[src/rtl/fifo_drain_packer.sv]
// Read-domain drain engine for fifo_flush_async_grey: pops the FIFO one nibble per
// cycle, packs nibbles into 32-bit words and hands them out over valid/ready.
module fifo_drain_packer #(
  parameter int NIBBLES = 8
) (
  input  logic                 rclock,
  input  logic                 reset,
  input  logic                 start_i,
  input  logic                 fifo_empty_i,
  input  logic [3:0]           fifo_curr_i,
  output logic                 fifo_flush_o,
  output logic                 word_valid_o,
  output logic [4*NIBBLES-1:0] word_data_o,
  output logic [3:0]           word_count_o,
  input  logic                 word_ready_i,
  output logic                 busy_o,
  output logic                 done_o
);
  typedef enum logic [1:0] {IDLE, DRAIN, EMIT, DONE} state_t;

  state_t                  state, state_nxt;
  logic [NIBBLES-1:0][3:0] acc;
  logic [3:0]              nib_cnt, nib_nxt;
  logic                    cap_q, clr_acc;

  // Count a pop still in flight so the word never overflows.
  assign nib_nxt      = nib_cnt + {3'b0, cap_q};
  assign fifo_flush_o = (state == DRAIN) && !fifo_empty_i && (nib_nxt < 4'(NIBBLES));

  assign word_data_o  = word_valid_o ? acc : '0;
  assign word_count_o = word_valid_o ? nib_cnt : 4'd0;

  always_comb begin
    state_nxt    = state;
    clr_acc      = 1'b0;
    word_valid_o = 1'b0;
    done_o       = 1'b0;
    busy_o       = (state != IDLE);
    case (state)
      IDLE: if (start_i) begin
        state_nxt = DRAIN;
        clr_acc   = 1'b1;
      end
      DRAIN: begin
        if (nib_nxt == 4'(NIBBLES))
          state_nxt = EMIT;
        else if (fifo_empty_i && !cap_q)
          state_nxt = (nib_cnt != 4'd0) ? EMIT : DONE;
      end
      EMIT: begin
        word_valid_o = 1'b1;
        if (word_ready_i) begin
          state_nxt = DRAIN;
          clr_acc   = 1'b1;
        end
      end
      DONE: begin
        done_o    = 1'b1;
        state_nxt = IDLE;
      end
      default: state_nxt = IDLE;
    endcase
  end

  always_ff @(posedge rclock or posedge reset) begin
    if (reset) begin
      state   <= IDLE;
      nib_cnt <= 4'd0;
      cap_q   <= 1'b0;
    end else begin
      state <= state_nxt;
      cap_q <= fifo_flush_o;
      if (clr_acc)    nib_cnt <= 4'd0;
      else if (cap_q) nib_cnt <= nib_nxt;
    end
  end

  // Slot k takes the returned nibble when it is the next free slot.
  always_ff @(posedge rclock or posedge reset) begin
    if (reset) begin
      acc <= '0;
    end else begin
      for (int k = 0; k < NIBBLES; k++) begin
        if (clr_acc)                          acc[k] <= 4'd0;
        else if (cap_q && nib_cnt == 4'(k))   acc[k] <= fifo_curr_i;
      end
    end
  end
endmodule

[config.mk]
export PLATFORM = ihp-sg13g2
export DESIGN_NAME = fifo_drain_packer
export DESIGN_NICKNAME = d
export VERILOG_FILES = /design/src/rtl/fifo_drain_packer.sv
export SDC_FILE = /design/constraint.sdc
export NUM_CORES = 1
export LEC_CHECK = 0
export BUFFER_PORTS_ARGS = -buffer_cell sg13g2_buf_2
export CAP_MARGIN = 20
export CORE_ASPECT_RATIO = 1.1
export CORE_MARGIN = 22
export CORE_UTILIZATION = 47
export DETAILED_ROUTE_END_ITERATION = 7
export GPL_ROUTABILITY_DRIVEN = 0
export PLACE_DENSITY_LB_ADDON = 0.25
export SETUP_SLACK_MARGIN = 0.02
export SLEW_MARGIN = 10
export SYNTH_ARGS = -nofsm -noshare
export SYNTH_HDL_FRONTEND = slang
export SYNTH_SLANG_ARGS = --single-unit
[constraint.sdc]
create_clock -name rclock -period 1.06 [get_ports rclock]
set_clock_uncertainty 0.05 [all_clocks]
set_input_delay 0.212 -clock rclock [delete_from_list [all_inputs] [get_ports rclock]]
set_output_delay 0.212 -clock rclock [all_outputs]
set_load 0.01 [all_outputs]
# Word-level counts from Yosys, hierarchy flattened
# Cells that the tools add are included.
dict set report word_totals {
  register_bits 39
  output_inout_bits 40
}
dict set report classes {
  addsub 1
  magnitude_cmp 1
  eq_ne 14
  mux 31
  n_reduce_logical 27
}
# op n
set op_table {}
lappend op_table {{2-to-1 mux 4 bit} 19}
lappend op_table {{2-to-1 mux 32 bit} 1}
lappend op_table {{nonzero test 2 bit} 10}
lappend op_table {{equality test 4 x 3 -> 1 bit (second input constant)} 4}
lappend op_table {{logical AND 1 bit} 11}
lappend op_table {{equality test 4 x 2 -> 1 bit (second input constant)} 2}
lappend op_table {{2-to-1 mux 2 bit} 4}
lappend op_table {{one-hot mux 2 bit (4 select lines)} 1}
lappend op_table {{2-to-1 mux 1 bit} 5}
lappend op_table {{adder 4 x 1 -> 4 bit} 1}
lappend op_table {{equality test 2 bit (second input constant)} 2}
lappend op_table {{equality test 4 x 1 -> 1 bit (second input constant)} 1}
lappend op_table {{equality test 4 bit (second input constant)} 1}
lappend op_table {{zero test 4 bit} 1}
lappend op_table {{< comparator 4 bit (second input constant)} 1}
lappend op_table {{inequality test 2 bit (second input constant)} 2}
lappend op_table {{nonzero test 4 bit} 1}
lappend op_table {{inequality test 3 x 1 -> 1 bit (second input constant)} 1}
lappend op_table {{AND reduction 3 bit} 1}
lappend op_table {{equality test 2 x 1 -> 1 bit (second input constant)} 1}
lappend op_table {{zero test 1 bit} 2}
lappend op_table {{zero test 2 bit} 1}
lappend op_table {{one-hot mux 1 bit (2 select lines)} 1}

# Depth between registers and ports, before layout
dict set report depth {
  word_depth 5
  ltp_mapped 5
  depth_no_buf 4
}

# Least setup slack after synthesis
# No wires, ideal clock.
dict set report synth_path {
  path_type {flip-flop to output port}
  from {register state[1]}
  to {output word_count_o[0]}
  arrival_time_ns 0.759
  required_time_ns 0.798
  path_slack_ns 0.039
  path_stages_with_launch 5
  path_buffers 2
  cell_sequence {dfrbpq_1 -> nor2b_1 -> buf_1 -> buf_1 -> and2_1}
}
dict set report synth_between {
  elab_chain_cells 3
}
# item line_no
set synth_lines {}
lappend synth_lines {{from (decl)} 21} ;# state_t state, state_nxt;
lappend synth_lines {{from (signal assigned)} 71} ;# state <= state_nxt;
lappend synth_lines {{equality test 2 bit} 39} ;# case (state)
lappend synth_lines {{2-to-1 mux 1 bit} 39}
lappend synth_lines {{via word_valid_o} 12} ;# output logic word_valid_o,
lappend synth_lines {{2-to-1 mux 4 bit} 31} ;# assign word_count_o = word_valid_o ? nib_cnt : 4'd0;
lappend synth_lines {{to (decl)} 14} ;# output logic [3:0] word_count_o,
# The timed path passes the listed nets, and every way through them passes these cells.

# Final worst setup path
dict set report layout_path {
  from {register cap_q}
  to {output fifo_flush_o}
}
dict set report layout_between {
  elab_chain_cells 3
}
# item line_no
set layout_lines {}
lappend layout_lines {{from (decl)} 24} ;# logic cap_q, clr_acc;
lappend layout_lines {{from (signal assigned)} 72} ;# cap_q <= fifo_flush_o;
lappend layout_lines {{adder 4 x 1 -> 4 bit} 27} ;# assign nib_nxt = nib_cnt + {3'b0, cap_q};
lappend layout_lines {{< comparator 4 bit} 28} ;# assign fifo_flush_o = (state == DRAIN) && !fifo_empty_i && (nib_nxt < 4'(NIBBLES));
lappend layout_lines {{logical AND 1 bit} 28}
lappend layout_lines {{to (decl)} 11} ;# output logic fifo_flush_o,
# Every way passes these cells.

==> impl_metrics.prom <==
# TYPE chip_impl_metric gauge
chip_impl_metric{name="grt_antenna_before_repair",unit=""} 0
chip_impl_metric{name="syn_nets",unit=""} 202
chip_impl_metric{name="layout.nets",unit=""} 309
chip_impl_info{name="setup.worst_path.start_class",value="flip-flop"} 1
chip_impl_metric{name="floorplan.initialDensity",unit="%"} 48.6
chip_impl_metric{name="maximum_number_of_pins_on_one_net_before_global_route_repair",unit=""} 9
chip_impl_metric{name="detail_route.iter0.violations",unit=""} 47
chip_impl_info{name="rsz_0062_raised_after_global_routing",value="yes"} 1
chip_impl_metric{name="metal2_length",unit="um"} 4240
chip_impl_metric{name="route.final.wire_length",unit="um"} 7260
chip_impl_metric{name="n_antenna_cell",unit=""} 0
chip_impl_metric{name="grt_first_pass_wirelength",unit="um"} 10800
chip_impl_metric{name="pin_count",unit=""} 49
chip_impl_metric{name="cellLeakagePower",unit="nW"} 206
chip_impl_metric{name="max_slew.worst_pin.slew",unit="ps"} 212
chip_impl_metric{name="grt_overflow",unit=""} 0
chip_impl_info{name="synth_top_area_cell",value="sg13g2_dfrbpq_1"} 1
chip_impl_metric{name="avgViaCountPerCell",unit=""} 5.18
chip_impl_metric{name="power.density_cell_area",unit="nW/um^2"} 941
chip_impl_metric{name="detailroute.wirelength.metal4",unit="um"} 72
chip_impl_info{name="ys.flop_type",value="sg13g2_dfrbpq_1"} 1
chip_impl_metric{name="max_stage_delay",unit="ps"} 190
chip_impl_metric{name="grt_pass1_vias",unit=""} 1617
chip_impl_metric{name="slew-limit-headroom",unit="%"} 91.5
chip_impl_metric{name="core",unit="um^2"} 7660
chip_impl_metric{name="cts_max_path_buffers",unit=""} 2
chip_impl_metric{name="netlist_instances",unit=""} 193
chip_impl_info{name="ys_top_cells_by_count",value="sg13g2_and2_1, sg13g2_dfrbpq_1, sg13g2_mux2_1"} 1
chip_impl_metric{name="clock-sinks",unit=""} 39
chip_impl_metric{name="portion_of_synthesized_cell_area_occupied_by_the_leading_cell_type",unit="%"} 51.3
chip_impl_metric{name="syn_area",unit="um^2"} 3730
chip_impl_metric{name="cp.buffers_inverters",unit=""} 2
chip_impl_info{name="endpoint_kind",value="output pin"} 1
chip_impl_metric{name="cts_max_level",unit=""} 3
chip_impl_metric{name="finalInstanceArea",unit="um^2"} 4990
chip_impl_metric{name="die_area",unit="um^2"} 17700
chip_impl_metric{name="dp_hpwl",unit="um"} 5120
chip_impl_info{name="synth_most_common_cell",value="sg13g2_and2_1"} 1
chip_impl_metric{name="route.vias.total",unit=""} 1549
chip_impl_metric{name="route.antenna.remaining_nets",unit=""} 0
chip_impl_metric{name="crit_path_max_fanout",unit=""} 2
chip_impl_metric{name="cell_variety_after_synth",unit=""} 23
chip_impl_metric{name="critical_path_arrival",unit="ps"} 1050
chip_impl_metric{name="clk-insertion-delay-late",unit="ps"} 230
chip_impl_metric{name="final_critical_path_setup_slack",unit="ps"} -254
chip_impl_metric{name="floorplan.die.height",unit="um"} 137
chip_impl_metric{name="worst_setup_hold_path_clk_slew",unit="ps"} 40
chip_impl_metric{name="drv_fanout",unit=""} 0
chip_impl_metric{name="report.final.hold_viol_count",unit=""} 0
chip_impl_info{name="path_delay_family",value="simple AND/OR/NAND/NOR gates"} 1
chip_impl_metric{name="io_buffers",unit=""} 48
chip_impl_info{name="cts_tree",value="done"} 1
chip_impl_info{name="min-delay-start",value="fifo_empty_i"} 1
chip_impl_metric{name="worst_ir_drop_vdd",unit="V"} 0.00674
chip_impl_metric{name="drt_pre_antenna_iters",unit=""} 4
chip_impl_metric{name="syn_avg_cell_area",unit="um^2"} 19.3
chip_impl_metric{name="maxSlewViolCount",unit=""} 0
chip_impl_metric{name="layout-area-overhead-vs-synth",unit="%"} 34.0
chip_impl_metric{name="ys.warnings.count",unit=""} 1
chip_impl_metric{name="cp_data_required_time",unit="ps"} 800
chip_impl_metric{name="synth.yosys.seq_area_share",unit="%"} 51.3
chip_impl_metric{name="setup-violations-final",unit=""} 74
chip_impl_metric{name="drcViolationCount",unit=""} 0
chip_impl_info{name="root_buffer",value="sg13g2_buf_4"} 1
chip_impl_metric{name="gr-usage-all-layers",unit="%"} 5.75
chip_impl_metric{name="num_tap_cells",unit=""} 0
chip_impl_info{name="worst_hold_check_path_type",value="in -> reg"} 1
chip_impl_info{name="worst-setup-path-type",value="reg -> out"} 1
chip_impl_metric{name="number_of_rows_in_the_core_area",unit=""} 24
chip_impl_metric{name="placedInstanceArea",unit="um^2"} 4330
chip_impl_info{name="worst_r2r_startpoint",value="cap_q"} 1
chip_impl_info{name="highest-signal-layer",value="Metal4"} 1
chip_impl_info{name="post_synth_main_area_contributors",value="sg13g2_dfrbpq_1, sg13g2_and2_1, sg13g2_mux2_1"} 1
chip_impl_metric{name="post-layout-total-power",unit="mW"} 4.70
chip_impl_info{name="critical_path.slowest_cell",value="sg13g2_dfrbpq_2"} 1
chip_impl_metric{name="ys_ff_latch",unit=""} 39
chip_impl_metric{name="fin_crit_sh",unit="%"} 124
chip_impl_metric{name="post_route_cells_drive_above_1_share",unit="%"} 34.1
chip_impl_metric{name="number_of_hold_repair_buffers_added_at_the_cts_stage",unit=""} 0
chip_impl_metric{name="period_needed",unit="ps"} 1310
chip_impl_metric{name="wl_metal3",unit="um"} 2940
chip_impl_info{name="path_cells",value="nand4_1, xnor2_1, buf_1, nor3_2, buf_2"} 1
chip_impl_metric{name="achievable-frequency",unit="MHz"} 761
chip_impl_metric{name="die-width",unit="um"} 129
chip_impl_metric{name="post_drt_wl_per_cell",unit="um"} 24.3
chip_impl_metric{name="maxCapViolations",unit=""} 0
chip_impl_info{name="result_of_the_run",value="complete, but fails checks"} 1
chip_impl_info{name="setup.worst_path.start",value="cap_q"} 1
chip_impl_metric{name="numCtsBuffers",unit=""} 9
chip_impl_info{name="violated_checks",value="setup timing"} 1
-- layout make-up --
| class | instances | area (um^2) |
|---|---|---|
| Timing Repair Buffer | 108 | 1270 |
| Clock inverter | 1 | 5.44 |
| Fill cell | 377 | 2670 |
| Inverter | 2 | 12.7 |
| Multi-Input combinational cell | 140 | 1660 |
| Clock buffer | 9 | 131 |
| Sequential cell | 39 | 1920 |
-- state kept, by name, indices dropped and copies added (netlist names) --
signal / count
acc: 32
cap_q: 1
nib_cnt: 4
state: 2
-- logic make-up after synthesis --
family | Yosys count | share of synthesized area [%]
simple gates | 102 | 25.9
buf+inv | 14 | 4.97
mux | 33 | 16.1
compound gates | 1 | 0.243
flops | 39 | 51.3
xor+xnor | 4 | 1.56
-- layout by cell type (no fill, tap or decap), types with 3 or more instances in the layout --
master	n
sg13g2_buf_8	16
sg13g2_dfrbpq_2	5
sg13g2_buf_2	55
sg13g2_nor3_2	5
sg13g2_nand2b_1	5
sg13g2_nand3_1	3
sg13g2_buf_1	33
sg13g2_mux2_1	33
sg13g2_xnor2_1	3
sg13g2_and2_1	73
sg13g2_buf_16	3
sg13g2_dfrbpq_1	34
sg13g2_buf_4	10
-- worst paths after layout --
kind / endpoint / slack, ps / cells after the start
setup / recovery: fifo_flush_o / -250 / 5
hold reg to reg: acc[19] / 340 / 2
setup reg to reg: nib_cnt[3] / -220 / 10
max in group asynchronous: acc[14] / 470 / 3
min in group asynchronous: nib_cnt[1] / 210 / 2
hold / removal: cap_q / 120 / 3
-- per-layer routing --
metal | global-route usage (%) | vias to the layer above
Metal3 | 9.09 | 9
Metal1 | - | 879
Metal2 | 14.4 | 661
Metal5 | 0 | -
Metal4 | 0 | 0
-- power breakdown --
part	switching, mW	total, mW	internal [mW]
Clock	0.322	0.635	0.313
Combinational	0.664	1.68	1.01
Sequential	0.0731	2.38	2.31
Total	1.06	4.70	3.64
-- repair_timing --
| action | CTS | global route |
|---|---|---|
| pin swaps | 12 | 9 |
| setup buffers | 27 | 10 |
| gates resized for setup | 25 | 21 |
| hold endpoints to repair | 0 | 0 |
| endpoints found under the setup margin | 43 | 77 |
-- worst reg2reg max path, stage by stage, from the launching register on --
cell and delay (ps):
sg13g2_dfrbpq_2 190, sg13g2_nand4_1 180, sg13g2_xnor2_1 140, sg13g2_buf_1 100, sg13g2_buf_1 70, sg13g2_buf_1 70, sg13g2_buf_1 80, sg13g2_buf_1 60
sg13g2_buf_1 80, sg13g2_buf_1 70, sg13g2_and2_1 80
-- per-stage QoR --
stage	setup WS (ps)	cells	TNS, ps	hold WS [ps]	util, %
6_report	-254	299	-6650	122	65.2
5_1_grt	-341	299	-10540	111	65.2
4_1_cts	-170	293	-4540	60.3	62.0
3_5_place_dp	-13.2	266	-13.2	305	56.5
3_3_place_gp	7.43	266	0	303	56.5
2_1_floorplan	39.1	193	0	251	-
No activity file was read; power rests on OpenSTA's default activity.
